This run uses the ASAP7 PDK with modified .lib files. The gates' delay, capacitance and power values were changed, so the results differ from those of the original ASAP7. The other PDK files (.lef, .gds, wire RC) are unchanged.

## src/rtl/tt_opseq_pkg.sv

```systemverilog
// Shared types and constants for the operand sequencer tile.
package tt_opseq_pkg;

   localparam int unsigned W_OPND = 4;
   localparam int unsigned W_RES  = 5;

   localparam logic OP_ADD = 1'b0;
   localparam logic OP_SUB = 1'b1;

   typedef enum logic [1:0] {
      LOAD_A = 2'b00,
      LOAD_B = 2'b01,
      DONE   = 2'b10
   } opseq_state_e;

endpackage

```

## src/rtl/tt_opseq_alu4.sv

```systemverilog
// 4-bit add/subtract core: y = a + (b ^ {4{sub}}) + sub, y[4] is carry out
// (for subtract, carry out 1 means no borrow).
module tt_opseq_alu4
   import tt_opseq_pkg::*;
(
   input  logic [W_OPND-1:0] a_i,
   input  logic [W_OPND-1:0] b_i,
   input  logic              sub_i,
   output logic [W_RES-1:0]  y_o
);

   // Two's-complement add of the optionally inverted b operand.
   always_comb begin
      y_o = {1'b0, a_i} + {1'b0, b_i ^ {W_OPND{sub_i}}} + {{(W_RES-1){1'b0}}, sub_i};
   end

endmodule

```

## src/rtl/tt_operand_sequencer.sv

```systemverilog
// Operand sequencer tile: synchronises a slow load strobe, collects two
// nibbles over a shared bus and registers the add/subtract result.
// Optional macro TT_OPSEQ_CHAIN_EN: loads in DONE accumulate onto the
// previous result instead of starting a fresh operand pair.
module tt_operand_sequencer
   import tt_opseq_pkg::*;
#(
   parameter int unsigned SYNC_STAGES = 2  // minimum 2
) (
   input  logic [7:0] io_in,
   output logic [7:0] io_out
);

   logic                    clk;
   logic                    rst;
   logic [W_OPND-1:0]       d;

   logic [SYNC_STAGES-1:0]  stb_sync_q;
   logic [SYNC_STAGES-1:0]  op_sync_q;
   logic                    stb_hist_q;
   logic                    ld;
   logic                    op_s;

   opseq_state_e            state_q;
   logic [W_OPND-1:0]       a_q;
   logic [W_OPND-1:0]       b_q;
   logic                    opr_q;
   logic [W_RES-1:0]        res_q;
   logic                    valid_q;

   logic [W_OPND-1:0]       alu_a;
   logic [W_OPND-1:0]       alu_b;
   logic                    alu_sub;
   logic [W_RES-1:0]        alu_y;

   assign clk = io_in[0];
   assign rst = io_in[1];
   assign d   = io_in[5:2];

   // Synchronise strobe and op pins; history flop feeds the rise detector.
   always_ff @(posedge clk or posedge rst) begin
      if (rst) begin
         stb_sync_q <= '0;
         op_sync_q  <= '0;
         stb_hist_q <= 1'b0;
      end else begin
         stb_sync_q <= {stb_sync_q[SYNC_STAGES-2:0], io_in[6]};
         op_sync_q  <= {op_sync_q[SYNC_STAGES-2:0], io_in[7]};
         stb_hist_q <= stb_sync_q[SYNC_STAGES-1];
      end
   end

   assign ld   = stb_sync_q[SYNC_STAGES-1] & ~stb_hist_q;
   assign op_s = op_sync_q[SYNC_STAGES-1];

   // ALU operands: the incoming nibble/op while loading, else the held operands.
   always_comb begin
      alu_a   = a_q;
      alu_b   = b_q;
      alu_sub = opr_q;
      if (ld) begin
         alu_b   = d;
         alu_sub = (op_s == OP_SUB);
`ifdef TT_OPSEQ_CHAIN_EN
         if (state_q == DONE) begin
            alu_a = res_q[W_OPND-1:0];
         end
`endif
      end
   end

   tt_opseq_alu4 u_alu (
      .a_i   (alu_a),
      .b_i   (alu_b),
      .sub_i (alu_sub),
      .y_o   (alu_y)
   );

   // Sequencing FSM with operand and output registers.
   always_ff @(posedge clk or posedge rst) begin
      if (rst) begin
         state_q <= LOAD_A;
         a_q     <= '0;
         b_q     <= '0;
         opr_q   <= OP_ADD;
         res_q   <= '0;
         valid_q <= 1'b0;
      end else begin
         case (state_q)
            LOAD_A: begin
               if (ld) begin
                  a_q     <= d;
                  valid_q <= 1'b0;
                  state_q <= LOAD_B;
               end
            end
            LOAD_B: begin
               if (ld) begin
                  b_q     <= d;
                  opr_q   <= op_s;
                  res_q   <= alu_y;
                  valid_q <= 1'b1;
                  state_q <= DONE;
               end
            end
            DONE: begin
               if (ld) begin
`ifdef TT_OPSEQ_CHAIN_EN
                  a_q     <= res_q[W_OPND-1:0];
                  b_q     <= d;
                  opr_q   <= op_s;
                  res_q   <= alu_y;
                  valid_q <= 1'b1;
                  state_q <= DONE;
`else
                  a_q     <= d;
                  valid_q <= 1'b0;
                  state_q <= LOAD_B;
`endif
               end
            end
            default: state_q <= LOAD_A;
         endcase
      end
   end

   assign io_out = {state_q, valid_q, res_q};

endmodule

```

## config.mk

```make
export PLATFORM = asap7
export DESIGN_NAME = tt_operand_sequencer
export DESIGN_NICKNAME = d
export VERILOG_FILES = /design/src/rtl/tt_opseq_pkg.sv /design/src/rtl/tt_opseq_alu4.sv /design/src/rtl/tt_operand_sequencer.sv
export SDC_FILE = /design/constraint.sdc
export NUM_CORES = 1
export LEC_CHECK = 0
export BUFFER_PORTS_ARGS = -buffer_cell BUFx2_ASAP7_75t_R
export CAP_MARGIN = 20
export CORE_AREA = 1 1 9.3 9.5
export CORNER = TC
export CTS_BUF_LIST = BUFx8_ASAP7_75t_R
export DETAILED_ROUTE_END_ITERATION = 8
export DIE_AREA = 0 0 10.3 10.5
export PLACE_DENSITY = 0.57
export SETUP_SLACK_MARGIN = 50.0
export SLEW_MARGIN = 20
export SYNTH_ARGS = -nofsm -noshare
export SYNTH_HDL_FRONTEND = slang
export SYNTH_SLANG_ARGS = --single-unit
export TC_NLDM_LIB_FILES = /design/modified/asap7sc7p5t_AO_RVT_TT_nldm_211120.lib /design/modified/asap7sc7p5t_INVBUF_RVT_TT_nldm_220122.lib /design/modified/asap7sc7p5t_OA_RVT_TT_nldm_211120.lib /design/modified/asap7sc7p5t_SIMPLE_RVT_TT_nldm_211120.lib /design/modified/asap7sc7p5t_SEQ_RVT_TT_nldm_220123.lib
```

## constraint.sdc

```tcl
# times in ps, capacitances in fF
create_clock -name io_in -period 350 [get_ports io_in]
set_input_delay 52.5 -clock io_in [delete_from_list [all_inputs] [get_ports io_in]]
set_output_delay 52.5 -clock io_in [all_outputs]
set_load 5 [all_outputs]
```

## asap7_excerpts/config.mk

```make
# Some lines of asap7/config.mk
# A value set with ?= is a default, which the design's own settings replace.
export DONT_USE_CELLS          = *x1p*_ASAP7* *xp*_ASAP7*
export DONT_USE_CELLS          += SDF* ICG*
export PLACE_DENSITY ?= 0.60
export MIN_ROUTING_LAYER       ?= M2
export MIN_CLK_ROUTING_LAYER   ?= M4
export MAX_ROUTING_LAYER       ?= M7
```

## asap7_excerpts/tech.lef

```lef
# Some lines of asap7/lef/asap7_tech_1x_201209.lef
LAYER M1
  TYPE ROUTING ;
  DIRECTION VERTICAL ;
  PITCH 0.036 ;
  WIDTH 0.018 ;
END M1
LAYER M2
  TYPE ROUTING ;
  DIRECTION HORIZONTAL ;
  WIDTH 0.018 ;
  PITCH 0.045 0.036 ;
END M2
LAYER M3
  TYPE ROUTING ;
  DIRECTION VERTICAL ;
  PITCH 0.036 ;
  WIDTH 0.018 ;
END M3
LAYER M4
  TYPE ROUTING ;
  DIRECTION HORIZONTAL ;
  PITCH 0.048 ;
  WIDTH 0.024 ;
END M4
LAYER M5
  TYPE ROUTING ;
  DIRECTION VERTICAL ;
  PITCH 0.048 ;
  WIDTH 0.024 ;
END M5
LAYER M6
  TYPE ROUTING ;
  DIRECTION HORIZONTAL ;
  PITCH 0.064 ;
  WIDTH 0.032 ;
END M6
LAYER M7
  TYPE ROUTING ;
  DIRECTION VERTICAL ;
  PITCH 0.064 ;
  WIDTH 0.032 ;
  TYPE ROUTING ;
  DIRECTION VERTICAL ;
END M7
# Some lines of asap7/lef/asap7sc7p5t_28_R_1x_220121a.lef
SITE asap7sc7p5t
  CLASS CORE ;
  SIZE 0.054 BY 0.270 ;
END asap7sc7p5t
```

## asap7_excerpts/setRC.tcl

```tcl
# Some lines of asap7/setRC.tcl
# Resistance in kohm and capacitance in fF, per um of wire. Final timing uses extracted values instead.
set_layer_rc -layer M2 -resistance 4.62311E-02 -capacitance 1.84542E-01
set_layer_rc -layer M3 -resistance 3.63251E-02 -capacitance 1.53955E-01
set_layer_rc -layer M4 -resistance 2.03083E-02 -capacitance 1.89434E-01
set_layer_rc -layer M5 -resistance 1.93005E-02 -capacitance 1.71593E-01
set_layer_rc -layer M6 -resistance 1.18619E-02 -capacitance 1.76146E-01
set_layer_rc -layer M7 -resistance 1.25311E-02 -capacitance 1.47030E-01
set_wire_rc -signal -resistance 3.23151E-02 -capacitance 1.73323E-01
set_wire_rc -clock -resistance 5.13971E-02 -capacitance 1.44549E-01
```

## asap7_excerpts/modified/cells.lib

```liberty
/* modified .lib: these are not the original PDK's values */
/* An excerpt, not the whole library; the values are the modified ones that the flow read. Cells:
   for some kinds of gate, the type with the most instances after synthesis (run 1). The tables are
   samples, cut to their first index points. Units and nominal conditions, the same in each file,
   are given once. Everything else is left out. */
/* /design/modified/asap7sc7p5t_AO_RVT_TT_nldm_211120.lib (modified) */
library (asap7sc7p5t_AO_RVT_TT_nldm_211120) {
  delay_model : table_lookup;
  capacitive_load_unit (1,ff);
  leakage_power_unit : "1pW";
  time_unit : "1ps";
  voltage_unit : "1V";
  input_threshold_pct_fall : 50;
  input_threshold_pct_rise : 50;
  nom_voltage : 0.7;
  output_threshold_pct_fall : 50;
  output_threshold_pct_rise : 50;
  slew_lower_threshold_pct_fall : 10;
  slew_lower_threshold_pct_rise : 10;
  slew_upper_threshold_pct_fall : 90;
  slew_upper_threshold_pct_rise : 90;
  lu_table_template (delay_template_7x7_x1) {
    variable_1 : input_net_transition;
    variable_2 : total_output_net_capacitance;
  }
  power_lut_template (power_template_7x7_x1) {
    variable_1 : input_transition_time;
    variable_2 : total_output_net_capacitance;
  }
  cell (AO21x1_ASAP7_75t_R) {
    area : 0.08748;
    leakage_power () {
      value : 50.9599;
    }
    pin (Y) {
      direction : output;
      function : "(A1 * A2) + (B)";
      max_capacitance : 46.08;
      timing () {
        related_pin : "A1";
        timing_sense : positive_unate;
        timing_type : combinational;
        cell_rise (delay_template_7x7_x1) {
          index_1 ("5, 10, 20");
          index_2 ("0.72, 1.44");
          values ( \
            "12.2848, 14.696", \
            "13.1011, 15.5111", \
            "14.6005, 17.0131" \
          );
        }
      }
      internal_power () {
        related_pin : "B";
        when : "(!A1 * !A2)";
        rise_power (power_template_7x7_x1) {
          index_1 ("5, 10");
          index_2 ("0.72, 1.44, 2.88");
          values ( \
            "0.111179, 0.115639, 0.11929", \
            "0.106603, 0.110811, 0.114596" \
          );
        }
      }
    }
    pin (A1) {
      direction : input;
      capacitance : 0.45594;
      rise_capacitance : 0.45594;
      fall_capacitance : 0.448933;
    }
    pin (A2) {
      direction : input;
      capacitance : 0.467416;
      rise_capacitance : 0.467416;
      fall_capacitance : 0.46708;
    }
    pin (B) {
      direction : input;
      capacitance : 0.468004;
      rise_capacitance : 0.462898;
      fall_capacitance : 0.468004;
    }
  }
}
/* /design/modified/asap7sc7p5t_INVBUF_RVT_TT_nldm_220122.lib (modified) */
library (asap7sc7p5t_INVBUF_RVT_TT_nldm_211120) {
  lu_table_template (delay_template_7x7_x1) {
    variable_1 : input_net_transition;
    variable_2 : total_output_net_capacitance;
  }
  cell (BUFx2_ASAP7_75t_R) {
    area : 0.0729;
    leakage_power () {
      value : 51.8419;
    }
    pin (Y) {
      direction : output;
      function : "A";
      max_capacitance : 92.16;
      timing () {
        related_pin : "A";
        timing_sense : positive_unate;
        timing_type : combinational;
        cell_rise (delay_template_7x7_x1) {
          index_1 ("5, 10");
          index_2 ("1.44, 2.88, 5.76");
          values ( \
            "13.3685, 15.9859, 20.7024", \
            "14.7718, 17.3342, 22.1371" \
          );
        }
      }
    }
    pin (A) {
      direction : input;
      capacitance : 0.470166;
      rise_capacitance : 0.470166;
      fall_capacitance : 0.470122;
    }
  }
  cell (INVx1_ASAP7_75t_R) {
    area : 0.04374;
    leakage_power () {
      value : 37.8575;
    }
    pin (Y) {
      direction : output;
      function : "!A";
      max_capacitance : 46.08;
      timing () {
        related_pin : "A";
        timing_sense : negative_unate;
        timing_type : combinational;
        cell_rise (delay_template_7x7_x1) {
          index_1 ("5, 10");
          index_2 ("0.72, 1.44, 2.88");
          values ( \
            "3.52265, 5.01904, 7.94351", \
            "4.43667, 5.92411, 8.82958" \
          );
        }
      }
    }
    pin (A) {
      direction : input;
      capacitance : 0.489743;
      rise_capacitance : 0.489743;
      fall_capacitance : 0.489521;
    }
  }
}
/* /design/modified/asap7sc7p5t_OA_RVT_TT_nldm_211120.lib (modified) */
library (asap7sc7p5t_OA_RVT_TT_nldm_211120) {
  lu_table_template (delay_template_7x7_x1) {
    variable_1 : input_net_transition;
    variable_2 : total_output_net_capacitance;
  }
  power_lut_template (power_template_7x7_x1) {
    variable_1 : input_transition_time;
    variable_2 : total_output_net_capacitance;
  }
  cell (OA21x2_ASAP7_75t_R) {
    area : 0.10206;
    leakage_power () {
      value : 110.25;
    }
    pin (Y) {
      direction : output;
      function : "(A1 * B) + (A2 * B)";
      max_capacitance : 92.16;
      timing () {
        related_pin : "A1";
        timing_sense : positive_unate;
        timing_type : combinational;
        cell_rise (delay_template_7x7_x1) {
          index_1 ("5, 10, 20");
          index_2 ("1.44, 2.88");
          values ( \
            "10.3071, 12.1092", \
            "11.0503, 12.8512", \
            "12.6679, 14.4414" \
          );
        }
      }
      internal_power () {
        related_pin : "B";
        when : "(!A1 * A2)";
        rise_power (power_template_7x7_x1) {
          index_1 ("5, 10");
          index_2 ("1.44, 2.88, 5.76");
          values ( \
            "0.152752, 0.160134, 0.167623", \
            "0.149496, 0.156655, 0.164336" \
          );
        }
      }
    }
    pin (A1) {
      direction : input;
      capacitance : 0.482575;
      rise_capacitance : 0.476016;
      fall_capacitance : 0.482575;
    }
    pin (A2) {
      direction : input;
      capacitance : 0.508855;
      rise_capacitance : 0.508014;
      fall_capacitance : 0.508855;
    }
    pin (B) {
      direction : input;
      capacitance : 0.498209;
      rise_capacitance : 0.498209;
      fall_capacitance : 0.491647;
    }
  }
}
/* /design/modified/asap7sc7p5t_SIMPLE_RVT_TT_nldm_211120.lib (modified) */
library (asap7sc7p5t_SIMPLE_RVT_TT_nldm_211120) {
  lu_table_template (delay_template_7x7_x1) {
    variable_1 : input_net_transition;
    variable_2 : total_output_net_capacitance;
  }
  cell (AND2x2_ASAP7_75t_R) {
    area : 0.08748;
    leakage_power () {
      value : 100.357;
    }
    pin (Y) {
      direction : output;
      function : "(A * B)";
      max_capacitance : 92.16;
      timing () {
        related_pin : "A";
        timing_sense : positive_unate;
        timing_type : combinational;
        cell_rise (delay_template_7x7_x1) {
          index_1 ("5, 10, 20");
          index_2 ("1.44, 2.88, 5.76");
          values ( \
            "9.61458, 11.3875, 14.4678", \
            "10.2139, 11.9815, 15.0736", \
            "11.3561, 13.1207, 16.2049" \
          );
        }
      }
    }
    pin (A) {
      direction : input;
      capacitance : 0.512326;
      rise_capacitance : 0.512326;
      fall_capacitance : 0.498309;
    }
    pin (B) {
      direction : input;
      capacitance : 0.557901;
      rise_capacitance : 0.557586;
      fall_capacitance : 0.557901;
    }
  }
  cell (FAx1_ASAP7_75t_R) {
    area : 0.20412;
    leakage_power () {
      value : 169.751;
    }
    pin (CON) {
      direction : output;
      function : "(!A * !B) + (!A * !CI) + (!B * !CI)";
      max_capacitance : 46.08;
      timing () {
        related_pin : "A";
        timing_sense : negative_unate;
        timing_type : combinational;
        cell_rise (delay_template_7x7_x1) {
          index_1 ("5, 10, 20");
          index_2 ("0.72, 1.44");
          values ( \
            "9.71465, 12.5644", \
            "10.5238, 13.4008", \
            "11.9718, 14.8452" \
          );
        }
      }
    }
    pin (SN) {
      direction : output;
      function : "(A * B * !CI) + (A * !B * CI) + (!A * B * CI) + (!A * !B * !CI)";
      max_capacitance : 46.08;
    }
    pin (A) {
      direction : input;
      capacitance : 1.97312;
      rise_capacitance : 1.96915;
      fall_capacitance : 1.97312;
    }
    pin (B) {
      direction : input;
      capacitance : 2.15645;
      rise_capacitance : 2.15553;
      fall_capacitance : 2.15645;
    }
    pin (CI) {
      direction : input;
      capacitance : 1.61402;
      rise_capacitance : 1.61168;
      fall_capacitance : 1.61402;
    }
  }
  cell (NAND2x1_ASAP7_75t_R) {
    area : 0.08748;
    leakage_power () {
      value : 71.1637;
    }
    pin (Y) {
      direction : output;
      function : "(!A) + (!B)";
      max_capacitance : 46.08;
      timing () {
        related_pin : "A";
        timing_sense : negative_unate;
        timing_type : combinational;
        cell_rise (delay_template_7x7_x1) {
          index_1 ("5, 10");
          index_2 ("0.72, 1.44, 2.88");
          values ( \
            "8.19791, 10.5396, 15.107", \
            "9.55307, 11.9717, 16.5238" \
          );
        }
      }
    }
    pin (A) {
      direction : input;
      capacitance : 0.891165;
      rise_capacitance : 0.891165;
      fall_capacitance : 0.858574;
    }
    pin (B) {
      direction : input;
      capacitance : 0.891298;
      rise_capacitance : 0.889959;
      fall_capacitance : 0.891298;
    }
  }
  cell (NOR2x1_ASAP7_75t_R) {
    area : 0.08748;
    leakage_power () {
      value : 57.444;
    }
    pin (Y) {
      direction : output;
      function : "(!A * !B)";
      max_capacitance : 46.08;
      timing () {
        related_pin : "A";
        timing_sense : negative_unate;
        timing_type : combinational;
        cell_rise (delay_template_7x7_x1) {
          index_1 ("5, 10, 20");
          index_2 ("0.72, 1.44, 2.88");
          values ( \
            "5.60268, 7.29635, 10.6329", \
            "6.51035, 8.2174, 11.5713", \
            "7.95149, 9.85099, 13.2229" \
          );
        }
      }
    }
    pin (A) {
      direction : input;
      capacitance : 0.851156;
      rise_capacitance : 0.819182;
      fall_capacitance : 0.851156;
    }
    pin (B) {
      direction : input;
      capacitance : 0.864603;
      rise_capacitance : 0.864603;
      fall_capacitance : 0.862503;
    }
  }
  cell (OR3x1_ASAP7_75t_R) {
    area : 0.08748;
    leakage_power () {
      value : 47.4175;
    }
    pin (Y) {
      direction : output;
      function : "(A) + (B) + (C)";
      max_capacitance : 46.08;
      timing () {
        related_pin : "A";
        timing_sense : positive_unate;
        timing_type : combinational;
        cell_rise (delay_template_7x7_x1) {
          index_1 ("5, 10, 20");
          index_2 ("0.72, 1.44, 2.88");
          values ( \
            "9.44634, 11.6191, 15.7483", \
            "10.6361, 12.8048, 16.9405", \
            "12.6773, 14.8513, 18.9915" \
          );
        }
      }
    }
    pin (A) {
      direction : input;
      capacitance : 0.496868;
      rise_capacitance : 0.496868;
      fall_capacitance : 0.495106;
    }
    pin (B) {
      direction : input;
      capacitance : 0.464572;
      rise_capacitance : 0.455064;
      fall_capacitance : 0.464572;
    }
    pin (C) {
      direction : input;
      capacitance : 0.464812;
      rise_capacitance : 0.454417;
      fall_capacitance : 0.464812;
    }
  }
  cell (TIEHIx1_ASAP7_75t_R) {
    area : 0.04374;
    leakage_power () {
      value : 0.491026;
    }
    pin (H) {
      direction : output;
      function : "1";
    }
  }
  cell (XNOR2x2_ASAP7_75t_R) {
    area : 0.16038;
    leakage_power () {
      value : 92.2494;
    }
    pin (Y) {
      direction : output;
      function : "(A * B) + (!A * !B)";
      max_capacitance : 92.16;
      timing () {
        related_pin : "A";
        timing_sense : positive_unate;
        timing_type : combinational;
        when : "B";
        cell_rise (delay_template_7x7_x1) {
          index_1 ("5, 10, 20");
          index_2 ("1.44, 2.88");
          values ( \
            "12.5127, 14.6244", \
            "13.1724, 15.2839", \
            "14.457, 16.5614" \
          );
        }
      }
    }
    pin (A) {
      direction : input;
      capacitance : 0.680859;
      rise_capacitance : 0.677875;
      fall_capacitance : 0.680859;
    }
    pin (B) {
      direction : input;
      capacitance : 0.658244;
      rise_capacitance : 0.658244;
      fall_capacitance : 0.585039;
    }
  }
}
/* /design/modified/asap7sc7p5t_SEQ_RVT_TT_nldm_220123.lib (modified) */
library (asap7sc7p5t_SEQ_RVT_TT_nldm_220123) {
  lu_table_template (delay_template_7x7) {
    variable_1 : input_net_transition;
    variable_2 : total_output_net_capacitance;
  }
  power_lut_template (passive_power_template_7x1) {
    variable_1 : input_transition_time;
  }
  cell (DFFASRHQNx1_ASAP7_75t_R) {
    area : 0.37908;
    leakage_power () {
      value : 112.536;
    }
    pin (QN) {
      direction : output;
      function : "IQN";
      max_capacitance : 46.08;
      timing () {
        related_pin : "CLK";
        timing_sense : non_unate;
        timing_type : rising_edge;
        cell_rise (delay_template_7x7) {
          index_1 ("5, 10");
          index_2 ("0.72, 1.44");
          values ( \
            "46.6703, 51.3901", \
            "48.2397, 52.958" \
          );
        }
      }
    }
    pin (CLK) {
      direction : input;
      capacitance : 0.472157;
      rise_capacitance : 0.472157;
      fall_capacitance : 0.470318;
      internal_power () {
        when : "(!D * !RESETN * !SETN * !QN)";
        rise_power (passive_power_template_7x1) {
          index_1 ("5, 10");
          values ( \
            "0.20026, 0.198081" \
          );
        }
      }
    }
    pin (D) {
      direction : input;
      capacitance : 0.572913;
      rise_capacitance : 0.572913;
      fall_capacitance : 0.56993;
    }
    pin (RESETN) {
      direction : input;
      capacitance : 0.754586;
      rise_capacitance : 0.754586;
      fall_capacitance : 0.75207;
    }
    pin (SETN) {
      direction : input;
      capacitance : 1.10104;
      rise_capacitance : 1.09878;
      fall_capacitance : 1.10104;
    }
    ff (IQN,IQNN) {
      clear : "!SETN";
      clocked_on : "CLK";
      next_state : "!D";
      preset : "!RESETN";
    }
  }
}
```

Results with the modified .lib:
# Word-level counts from Yosys, hierarchy flattened
# Index checks and enable logic that the tools add are counted.
# word_totals
register_bits,22
in_bits,8
word_cells,33
# classes
n_addsub,2
n_eq_ne,4
mux,8
n_bitwise,3
reduce_logical,7
# op_table
operator,count
2-bit AND reduction,3
4-bit by 4-bit adder with 5-bit output,1
5-bit by 1-bit adder with 5-bit output,1
2-bit 2-to-1 mux,2
4-bit 2-to-1 mux,1
2-bit case mux with 2 select lines,1
4-bit XOR,1
1-bit 2-to-1 mux,3
3-bit AND reduction,1
2-bit by 1-bit equality test with 1-bit output (second input constant),1
2-bit equality test (second input constant),1
2-bit logical NOT,1
2-bit by 1-bit != test with 1-bit output (second input constant),1
2-bit != test (second input constant),1
1-bit case mux with 2 select lines,1
2-bit nonzero test,1
2-bit OR reduction,1
1-bit AND,1
1-bit NOT,1

# Depth between registers and ports, before layout
# Gate-level depths: netlist (run 1).
# depth
depth_word,6
mapped_depth,8

# By module
# From an unflattened synthesis (run 1), not the netlist that was laid out.
# hier_totals
hier_cells,135
area_unflattened_um2,18.735
# modules_own_cells
module,instances,cells_per_inst,area_each_um2,seq_area_each_um2
tt_operand_sequencer,1,99,15.003,8.340
tt_opseq_alu4,1,36,3.732,0.000

# Least setup slack after synthesis (run 1)
# No wires, ideal clock.
# synth_timing
path_type,flip-flop to flip-flop
start,register op_sync_q[1]
end,register res_q[2]
setup_time_ps,16.9
arrival_ps,176.8
path_slack_ps,156.3
stages_incl_launch_ff,8
path_buffers,0
cell_sequence,DFFASRHQNx1 -> XNOR2x1 -> OR3x1 -> AND2x2 -> FAx1 -> XNOR2x2 -> XNOR2x2 -> AO21x1
# synth_between
elab_chain_len,4
# synth_lines
item,line_no,text
from (decl),tt_operand_sequencer.sv:19,logic [SYNC_STAGES-1:0] op_sync_q;
from (signal assigned),tt_operand_sequencer.sv:48,"op_sync_q <= {op_sync_q[SYNC_STAGES-2:0], io_in[7]};"
1-bit 2-to-1 mux *,--,
4-bit XOR,tt_opseq_alu4.sv:14,"y_o = {1'b0, a_i} + {1'b0, b_i ^ {W_OPND{sub_i}}} + {{(W_RES-1){1'b0}}, sub_i};"
4-bit by 4-bit adder with 5-bit output,tt_opseq_alu4.sv:14,
5-bit by 1-bit adder with 5-bit output *,tt_opseq_alu4.sv:14,
to (signal assigned),tt_operand_sequencer.sv:101,res_q <= alu_y;
to (decl),tt_operand_sequencer.sv:28,logic [W_RES-1:0] res_q;
# Mark *: on every way between the ends. The rest lies on a longest branch, timed or not.
# A chain may end at the register's enable or synchronous reset.

# Cells and area after synthesis (run 1), for the excerpt's cell types
# synth_cell_usage
cell_type,count,total_area_um2
DFFASRHQNx1,22,8.340
INVx1,16,0.700
AO21x1,11,0.962
AND2x2,10,0.875
OA21x2,9,0.919
NAND2x1,8,0.700
NOR2x1,4,0.350
XNOR2x2,3,0.481
OR3x1,3,0.262
BUFx2,3,0.219
FAx1,1,0.204
TIEHIx1,1,0.044
types not in the excerpt (22),34,4.607
total,125,18.662

Results with the modified .lib:
==> flow_summary_export.csv, run 1 <==
group,metric,value,unit
sta,relSlewSlack,78.8,%
placement,dpl.hpwl,228,um
sta,slew_viol_final,0,
drt,drc_errors,0,
die,coreArea,69.2,um^2
drt,vias,2175,
drt,wire_per_inst,2.15,um
sta,finalSetupViolCount,3,
cells_and_area,nets,265,
power_and_ir_drop,p_leak,17.4,nW
placement,dpl_cell_area,21.6,um^2
cells_and_area,area_delta_synth_final,112,%
logic_synthesis,avgSynthCellArea,0.149,um^2
drt,route.m3.wl,248,um
die,io_pins,16,
run,drv_cap,0,
power_and_ir_drop,peakVddDrop,8.22,mV
drt,wl_m2,154,um
die,die-area,108,um^2
sta,fin_worst_skew,1.53,ps
outcome,violations,"negative hold slack, negative setup slack",
worst_setup_path,cp-end-kind,"register",
logic_synthesis,ys_seq_elements,22,
global_routing,grt_pass1_wl,1100,um
cts,cts_tree,"done",
cts,hold_buffers,0,
drt,m4_length,138,um
drt,vias_per_cell,6.43,
drt,drt_pass1_iterations,3,
cells_and_area,design_area,39.6,um^2
outcome,status,"finished, violations left",
sta,rsz0062_at_grt,"true",
placement,io_buffer_count,8,
sta,worst_pin_slew,67.9,ps
worst_setup_path,cpMostUsedCell,"BUFx12f",
sta,worst_slack,-19.1,ps
drt,drtAntennaViolNets,0,
worst_setup_path,critPathArrivalTime,389,ps
global_routing,grt_overflow,0,
cells_and_area,n_antenna_cell,0,
sta,whs,-34.8,ps
placement,routabilityCongestion,0.534,
global_routing,grt_pass1_vias,2953,
worst_setup_path,crit_path_start_kind,"clock port",
worst_setup_path,worstPathRequired,370,ps
drt,drt_iter0_markers,89,
cells_and_area,fillers,324,
cells_and_area,final_common_cell,"INVx1",
global_routing,grt_max_degree,14,
logic_synthesis,synth_cells,125,
worst_hold_path,hold_class,"clk2reg",
die,initial_utilization,27.0,%
power_and_ir_drop,power_density,39900,mW/mm^2
logic_synthesis,ys.warnings.count,1,
die,row_count,31,
sta,finalHoldViolCount,2,
drt,routed_wl,726,um
die,die_w,10.3,um
cts,cts.clk_slew.worst_paths,14,ps
worst_setup_path,cp_cell_sequence,"BUFx12f, BUFx12f, XNOR2x1, BUFx10, BUFx12f, OR3x1, BUFx10, BUFx12f, AND2x4, BUFx12f, BUFx12f, FAx1, XNOR2x2, XNOR2x2, AO21x1",
logic_synthesis,seq_area_frac_synth,44.7,%
logic_synthesis,syn_area,18.7,um^2
cts,clock_latency,36,ps
worst_setup_path,slowest_delay,22,ps
worst_setup_path,worst_path_max_delay_cell,"OR3x1",
cells_and_area,most-common-layout-cells,"INVx1 (52), BUFx8 (47), DFFASRHQNx1 (22), TIEHIx1 (22), BUFx12f (21)",
worst_setup_path,critPathMaxFanout,2,
global_routing,grt_usage,10.8,%
cells_and_area,drive_gt1_share,48.9,%
worst_setup_path,path_class,"clk2reg",
die,die_y,10.5,um
logic_synthesis,ys_types,34,
## area by class of cell
| type | count | area (um^2) | area share, % |
|---|---|---|---|
| inverter | 15 | 0.685 | 1.73 |
| timing repair buffer | 8 | 0.583 | 1.47 |
| clock buffer | 81 | 15.5 | 39.2 |
| tap | 62 | 1.81 | 4.57 |
| clock inverter | 48 | 2.33 | 5.90 |
| multi-input combinational | 80 | 9.33 | 23.6 |
| sequential | 22 | 8.34 | 21.1 |
| tie | 22 | 0.962 | 2.43 |
## flip-flops by register name, indices dropped and copies added, names as in the netlist
signal      flops
stb_hist_q      1
valid_q         1
res_q           5
b_q             4
stb_sync_q      2
op_sync_q       2
opr_q           1
state_q         2
a_q             4
## worst max-delay path: cells and delay by family
family	cells	cell delay, ps
buffers and inverters	8	106
XOR/XNOR	3	47
AND/OR/NAND/NOR	2	31
AO/OA/AOI/OAI	1	14
adder cells (fa/ha/maj)	1	12
## logic make-up after synthesis
logic type / share of synthesized area [%]
simple gates: 16.3
flops: 44.7
other cells: 0.234
xor+xnor: 7.03
compound gates: 23.5
buf+inv: 6.41
fa+ha+maj: 1.80
## synthesized netlist by cell type
cell | count | area (um^2)
OAI21x1 | 1 | 0.117
OAI22x1 | 1 | 0.146
OR5x1 | 1 | 0.117
AND3x1 | 3 | 0.262
DFFASRHQNx1 | 22 | 8.34
NAND2x2 | 1 | 0.146
OA22x2 | 1 | 0.146
AO31x2 | 1 | 0.233
AO32x1 | 1 | 0.117
NOR3x1 | 1 | 0.160
TIEHIx1 | 1 | 0.0437
AND2x2 | 10 | 0.875
AO211x2 | 1 | 0.233
INVx2 | 1 | 0.0583
FAx1 | 1 | 0.204
BUFx2 | 3 | 0.219
MAJx2 | 1 | 0.131
NOR2x1 | 4 | 0.350
BUFx6f | 1 | 0.146
OR3x1 | 3 | 0.262
AOI21x1 | 4 | 0.467
NAND2x1 | 8 | 0.700
OA21x2 | 9 | 0.919
XNOR2x1 | 2 | 0.350
XNOR2x2 | 3 | 0.481
INVx3 | 1 | 0.0729
AOI221x1 | 1 | 0.204
INVx1 | 16 | 0.700
OR2x2 | 2 | 0.175
XOR2x2 | 3 | 0.481
OA211x2 | 2 | 0.233
AO221x1 | 3 | 0.437
AOI211x1 | 1 | 0.175
AO21x1 | 11 | 0.962
## per-layer routing
metal	global-route usage, %	share of wire, %	vias up
M1	-	-	671
M2	7.74	21	909
M3	7.45	34	314
M4	17.4	19	217
M5	22.3	18	32
M6	2.11	1.9	32
M7	4.41	5.2	-
## worst paths after layout
check	from	to	depth (start not counted)	slack [ps]
max reg2reg	op_sync_q[1]$_DFF_PP0_	res_q[2]$_DFFE_PP0P_	13	59
min reg2reg	op_sync_q[0]$_DFF_PP0_	op_sync_q[1]$_DFF_PP0_	1	38
max in group asynchronous	io_in[1]	a_q[1]$_DFFE_PP0P_	3	179
min	io_in[7]	op_sync_q[0]$_DFF_PP0_	0	-35
max	io_in[3]	res_q[2]$_DFFE_PP0P_	15	-19
min in group asynchronous	io_in[1]	b_q[0]$_DFFE_PP0P_	3	157
## where the power goes
group	switching [W]	total (W)	internal [W]	leakage [nW]
Clock	0.000368	0.00130	0.000931	13.9
Sequential	0.0000370	0.000128	0.0000915	1.54
Combinational	0.0000963	0.000154	0.0000572	1.96
## metrics by stage
step                      power (W)  TNS [ps]  cells  worst slack (ps)  util, %
after floorplan            0.000487         0    146              52.4        -
after global placement     0.000507         0    212              52.2     31.2
after detailed placement   0.000508         0    212              52.2     31.2
after CTS                   0.00154     -29.3    336             -16.0     56.7
after global routing        0.00164     -70.4    338             -25.5     57.2
final                       0.00158     -52.1    338             -19.1     57.2
## timing repair
action,4_1_cts,5_1_grt
setup endpoints to repair,4,4
resized for setup,51,4
pin swaps,10,4
setup buffers,7,2
(Power assumes the default switching activity.)
==> run 2, diff against run 1 <==
- ABC_AREA: not set -> 1
- CORE_AREA: 1 1 9.3 9.5 -> 1 1 9.4 9.6
- DIE_AREA: 0 0 10.3 10.5 -> 0 0 10.4 10.6
- SETUP_SLACK_MARGIN: 50.0 -> 40.0
Results with the modified .lib:
==> run 2 against run 1 <==
Net effect:
- via count up 0.37%
- worst setup slack better by 39 ps
- the run ends with negative hold slack unresolved
- clock power rose by 9%
- non-clock buffer count unchanged
- hold slack worse by 0.87 ps
- synthesized cell count is 11% higher
- sequential power hardly changed
- register-to-register slack got worse by 11 ps
- largest power group unchanged
- combinational power shrank 6%
- highest routed layer unchanged
- first-iteration DRC count down 22%
==> flow_summary_export.csv, run 2 <==
group,metric,value,unit
outcome,status,"finished, violations left",
outcome,violations,"negative hold slack",
drt,wl_m2,137,um
worst_setup_path,cp-end-kind,"register",
logic_synthesis,ys.warnings.count,1,
placement,dpl.hpwl,230,um
global_routing,grt_max_degree,14,
worst_setup_path,path_class,"clk2reg",
worst_setup_path,slowest_delay,17,ps
cells_and_area,regMostFlops,"res_q",
cells_and_area,final_common_cell,"INVx1",
sta,whs,-35.7,ps
drt,vias,2183,
logic_synthesis,avgSynthCellArea,0.136,um^2
cts,cts_tree,"done",
global_routing,grt_overflow,0,
cts,cts.clk_slew.worst_paths,16,ps
die,coreArea,70.1,um^2
cells_and_area,area_delta_synth_final,121,%
logic_synthesis,synth_top_area_cell,"DFFASRHQNx1",
power_and_ir_drop,clock_power_share,83.9,%
power_and_ir_drop,p_comb_share,8.6,%
drt,route.m3.wl,231,um
sta,finalSetupViolCount,0,
cells_and_area,most-common-layout-cells,"INVx1 (56), BUFx12f (36), BUFx8 (28)",
logic_synthesis,syn_area,18.8,um^2
drt,drc_errors,0,
power_and_ir_drop,p_sw_share,32.2,%
drt,vias_per_cell,6.26,
logic_synthesis,async_flop_share,100,%
global_routing,grt_pass1_wl,1070,um
drt,topRoutingLayerUsed,"M7",
placement,io_buffer_count,8,
die,io_pins,16,
worst_setup_path,crit_path_start_kind,"clock port",
power_and_ir_drop,p_switching,0.000544,W
worst_setup_path,worstPathRequired,370,ps
logic_synthesis,synth_cells,139,
logic_synthesis,post-synth-top-count-cell,"INVx1",
sta,worst_slack,19.4,ps
drt,routed_wl,676,um
global_routing,grt_usage,11.4,%
cells_and_area,largest_reg_flops,5,
sta,finalHoldViolCount,2,
power_and_ir_drop,p_leak,18.7,nW
worst_hold_path,hold_class,"clk2reg",
drt,drt_pass1_iterations,3,
sta,worst_pin_slew,104,ps
sta,setup_tns,0,ps
die,row_count,31,
sta,rsz0062_at_grt,"true",
power_and_ir_drop,peakVddDrop,8.64,mV
die,die_y,10.6,um
drt,wire_per_inst,1.94,um
sta,fin_worst_skew,2.31,ps
power_and_ir_drop,power_density,40600,mW/mm^2
cells_and_area,nets,284,
power_and_ir_drop,cell_internal_pwr,0.00115,W
die,die_w,10.4,um
global_routing,grt_pass1_vias,3188,
worst_setup_path,r2r_setup_slack,48,ps
cts,clock_latency,36,ps
worst_setup_path,critPathArrivalTime,350,ps
cells_and_area,top_regs,"res_q x5, a_q x4, b_q x4",
logic_synthesis,synth_top_area_share,44.3,%
worst_setup_path,cpMostUsedCell,"BUFx12f",
worst_setup_path,cp_cell_sequence,"BUFx12f, BUFx12f, AND3x4, BUFx12f, BUFx12f, OAI21x1, BUFx10, BUFx12f, OAI21x1, BUFx10, BUFx12f, BUFx12f, INVx3, OAI21x1, INVx2, OAI21x1, XOR2x1, OAI21x1",
logic_synthesis,ys_types,26,
worst_setup_path,worst_path_max_delay_cell,"BUFx10",
drt,drt_iter0_markers,69,
logic_synthesis,netlist_top_cells_count,"INVx1 (33), DFFASRHQNx1 (22), OAI21x1 (22), NOR2x1 (15), AO21x1 (11)",
drt,drtAntennaViolNets,0,
worst_setup_path,critPathMaxFanout,2,
die,initial_utilization,26.9,%
power_and_ir_drop,power_frac_seq,7.5,%
sta,relSlewSlack,67.4,%
logic_synthesis,synth-main-ff-cell,"DFFASRHQNx1",
cells_and_area,n_antenna_cell,0,
placement,routabilityCongestion,0.500,
sta,slew_viol_final,0,
placement,pre_cts_ws,82.7,ps
die,die-area,110,um^2
logic_synthesis,ys_top_cells_by_area,"DFFASRHQNx1 (44%), OAI21x1 (14%), INVx1 (7.7%)",
run,drv_cap,0,
cells_and_area,drive_gt1_share,44.3,%
logic_synthesis,seq_area_frac_synth,44.3,%
drt,m4_length,121,um
logic_synthesis,ys_seq_elements,22,
-- run 2: cell count changes after synthesis, moves of 3 or more --
cell	before	now
OA21x2	9	5
OAI21x1	1	22
AND3x1	3	6
INVx1	16	33
NOR2x1	4	15
AOI21x1	4	0
AO221x1	3	0
XNOR2x2	3	0
NAND2x1	8	2
AND2x2	10	0
-- run 2: worst paths after layout --
check,start,depth (start not counted),end
max in group asynchronous,io_in[1],3,stb_hist_q$_DFF_PP0_
hold reg to reg,op_sync_q[0]$_DFF_PP0_,1,op_sync_q[1]$_DFF_PP0_
min in group asynchronous,io_in[1],3,a_q[2]$_DFFE_PP0P_
hold / removal,io_in[7],0,op_sync_q[0]$_DFF_PP0_
setup / recovery,io_in[2],18,res_q[3]$_DFFE_PP0P_
setup reg to reg,stb_sync_q[1]$_DFF_PP0_,16,res_q[4]$_DFFE_PP0P_
-- run 2: critical path: cells and delay by family --
family | cells | cell delay [ps]
buf+inv | 11 | 119
xor+xnor | 1 | 14
compound gates | 5 | 27
simple gates | 1 | 12
-- run 2: power by group through the flow --
stage                     clock network, W  logic, W  registers [W]
after CTS                          0.00140  0.000144       0.000127
after detailed placement          0.000229  0.000136       0.000126
after global placement            0.000229  0.000136       0.000126
final                              0.00142  0.000145       0.000127
after global routing               0.00147  0.000153       0.000130
after floorplan                   0.000229  0.000139       0.000112
-- run 2: cell families (layout without fill, tap and decap cells) --
kind of cell	count (synthesis)	in the layout	share of synthesized area (%)
compound gates	42	42	24.3
buf+inv	40	167	12.4
simple gates	29	29	14.1
flops	22	22	44.3
xor+xnor	4	4	3.64
fa+ha+maj	1	1	1.08
other cells	1	22	0.232
-- run 2: final cells by class --
class	count	area [um^2]
inverters	24	1.21
multi-input cells	76	8.56
flip-flops and latches	22	8.34
clock inverters	46	2.27
repair buffers	8	0.583
tie cells	22	0.962
clock buffers	89	17.9
fillers	307	28.4
well taps	62	1.81
-- run 2: layer usage --
layer | vias to the layer above | GRT usage (%)
M7 | - | 6.04
M6 | 34 | 3.48
M5 | 43 | 26.1
M4 | 200 | 17.0
M3 | 279 | 7.08
M2 | 944 | 6.41
M1 | 683 | -
-- run 2: timing repair --
| item | CTS | global route |
|---|---|---|
| hold buffers | 0 | 0 |
| pin swaps | 14 | 6 |
| setup buffers | 13 | 0 |
| setup endpoints to repair | 6 | 5 |
| gates resized for setup | 99 | 4 |
-- run 2: metrics by stage --
stage | instance area, um^2 | hold slack, ps | power, W | util [%] | instances
floorplan | 19.8 | 2.28 | 0.000481 | - | 160
global placement | 21.5 | 2.28 | 0.000490 | 30.7 | 225
detailed placement | 21.5 | 2.28 | 0.000491 | 30.7 | 225
CTS | 41.5 | -34.6 | 0.00167 | 59.2 | 349
global route | 41.7 | -35.6 | 0.00175 | 59.5 | 349
finish | 41.7 | -35.7 | 0.00169 | 59.5 | 349
==> run 3, diff against run 2 <==
- ABC_AREA: 1 -> not set
- CORE_AREA: 1 1 9.4 9.6 -> 1 1 9.3 9.5
- DIE_AREA: 0 0 10.4 10.6 -> 0 0 10.3 10.5
- REMOVE_ABC_BUFFERS: not set -> 1
- clock period: 350 -> 330 ps (I/O delays scaled with it)
Results with the modified .lib:
==> run 3 against run 2 <==
Net effect:
- the run ends with negative hold slack, negative setup slack unresolved
- hold slack better by 1.0 ps
- via count down 1.9%
- sequential power up 6%
- largest power group unchanged
==> flow_summary_export.csv, run 3 (same netlist as run 1, synthesis figures left out) <==
group,metric,value,unit
outcome,status,"finished, violations left",
outcome,violations,"negative hold slack, negative setup slack",
drt,wire_per_inst,2.09,um
global_routing,grt_usage,10.4,%
worst_hold_path,min_path_cells,0,
cells_and_area,area_delta_synth_final,108,%
global_routing,grt_pass1_vias,2894,
global_routing,grt_max_degree,14,
placement,routabilityCongestion,0.549,
die,io_pins,16,
global_routing,grt_overflow,0,
cts,clock_latency,35,ps
worst_hold_path,hp-start,"io_in[7]",
placement,dpl_cell_area,21.6,um^2
worst_setup_path,reg2reg_depth,14,
sta,worst_pin_slew,69.3,ps
power_and_ir_drop,power_density,42100,mW/mm^2
worst_setup_path,worstPathRequired,350,ps
sta,finalHoldViolCount,2,
worst_setup_path,cp-end-kind,"register",
cells_and_area,final_common_cell,"INVx1",
cells_and_area,design_area,38.9,um^2
die,die_y,10.5,um
drt,drtAntennaViolNets,0,
worst_setup_path,crit_path_start,"io_in[3]",
cells_and_area,most-common-layout-cells,"INVx1 (52), BUFx8 (50), DFFASRHQNx1 (22), TIEHIx1 (22), BUFx12f (17)",
worst_setup_path,r2r_setup_slack,40,ps
die,die-area,108,um^2
cells_and_area,multi_input_area,9.33,um^2
sta,slew_viol_final,0,
worst_setup_path,critPathArrivalTime,379,ps
placement,dpl.hpwl,226,um
worst_setup_path,cp_num_buf_inv,8,
drt,drt_pass1_iterations,4,
cells_and_area,regMostFlops,"res_q",
cts,cts_tree,"done",
cells_and_area,top_regs,"res_q x5, a_q x4, b_q x4",
power_and_ir_drop,peakVddDrop,8.97,mV
cells_and_area,ff_latch_area,8.34,um^2
cells_and_area,drive_gt1_share,48.5,%
sta,relSlewSlack,78.3,%
worst_setup_path,critPathMaxFanout,2,
die,die_w,10.3,um
worst_setup_path,crit_path_start_kind,"clock port",
drt,drt_iter0_markers,64,
sta,whs,-34.6,ps
worst_setup_path,cpMostUsedCell,"BUFx12f",
die,coreArea,69.2,um^2
die,row_count,31,
global_routing,grt_pass1_wl,1070,um
sta,rsz0062_at_grt,"true",
worst_setup_path,worst_path_max_delay_cell,"XNOR2x2",
cells_and_area,n_antenna_cell,0,
cells_and_area,fillers,289,
worst_setup_path,slowest_delay,22,ps
worst_setup_path,critPathTopFamily,"buffers and inverters",
sta,finalSetupViolCount,4,
placement,io_buffer_count,8,
worst_setup_path,path_class,"clk2reg",
sta,fin_worst_skew,1.66,ps
drt,vias,2142,
worst_setup_path,regToRegEndpoint,"res_q[3]$_DFFE_PP0P_",
cells_and_area,nets,263,
die,initial_utilization,27.0,%
run,drv_cap,0,
power_and_ir_drop,p_leak,16.9,nW
cts,hold_buffers,0,
drt,vias_per_cell,6.38,
worst_hold_path,min_to,"op_sync_q[0]$_DFF_PP0_",
cells_and_area,largest_reg_flops,5,
cts,cts.clk_slew.worst_paths,14,ps
worst_setup_path,reg2reg_from,"op_sync_q[1]$_DFF_PP0_",
worst_hold_path,hold_class,"clk2reg",
drt,drc_errors,0,
drt,routed_wl,703,um
sta,worst_slack,-29.4,ps
worst_setup_path,cp_cell_sequence,"BUFx12f, BUFx12f, XNOR2x1, BUFx10, BUFx12f, OR3x1, BUFx10, BUFx12f, AND2x4, BUFx12f, BUFx12f, FAx1, XNOR2x2, XNOR2x2, AO21x1",
-- run 3: cell count changes in the layout (fill, tap and decap cells not counted), sizes merged, moves of 2 or more --
cell,delta
NOR2,-11
OA211,+2
AND3,-3
AND2,+10
INV,-7
BUF,-10
AOI21,+4
NAND2,+5
XNOR2,+4
AO221,+3
OA21,+4
OAI21,-21
-- run 3: per-stage QoR --
step	utilization [%]	total power [W]	TNS, ps	setup slack, ps	cells
floorplan	-	0.000507	0	42.4	142
global placement	31.2	0.000538	0	42.2	212
detailed placement	31.2	0.000539	0	42.2	212
CTS	56.1	0.00161	-76.4	-29.0	336
global route	56.3	0.00170	-108	-36.4	336
finish	56.3	0.00164	-84.3	-29.4	336
-- run 3: per-layer routing --
| metal | wire length (um) | up-vias | part of all wire, % | GRT usage [%] |
|---|---|---|---|---|
| M7 | 35 | - | 5.0 | 4.63 |
| M6 | 13 | 32 | 1.8 | 2.40 |
| M5 | 147 | 35 | 21 | 21.8 |
| M4 | 144 | 221 | 20 | 16.3 |
| M3 | 214 | 302 | 30 | 6.87 |
| M2 | 147 | 886 | 21 | 7.52 |
| M1 | - | 666 | - | - |
-- run 3: how the worst max path moves through the flow --
| stage | endpoint | slack (ps) | cells past startpoint |
|---|---|---|---|
| floorplan | res_q[2]$_DFFE_PP0P_ | 42 | 7 |
| global placement | res_q[2]$_DFFE_PP0P_ | 42 | 7 |
| detailed placement | res_q[2]$_DFFE_PP0P_ | 42 | 7 |
| CTS | res_q[2]$_DFFE_PP0P_ | -29 | 15 |
| global route | res_q[2]$_DFFE_PP0P_ | -36 | 15 |
| finish | res_q[2]$_DFFE_PP0P_ | -29 | 15 |
-- run 3: layout make-up --
class | count | share of cell area, %
multi-input combinational | 80 | 24.0
clock buffer | 79 | 38.2
tap | 62 | 4.65
clock inverter | 48 | 5.96
timing repair buffer | 8 | 1.50
tie | 22 | 2.47
inverter | 15 | 1.76
sequential | 22 | 21.4
-- run 3: repair_timing --
| item | CTS | global route |
|---|---|---|
| pin swaps | 11 | 6 |
| cloned | 0 | 0 |
| setup buffers | 7 | 0 |
| gates resized for setup | 42 | 2 |
| endpoints found under the setup margin | 4 | 4 |
-- run 3: report_power, final --
part / switching, W / internal (W) / total, W
Clock: 0.000386 / 0.000957 / 0.00134
Sequential: 0.0000384 / 0.0000970 / 0.000135
Combinational: 0.000101 / 0.0000607 / 0.000161
Total: 0.000525 / 0.00111 / 0.00164
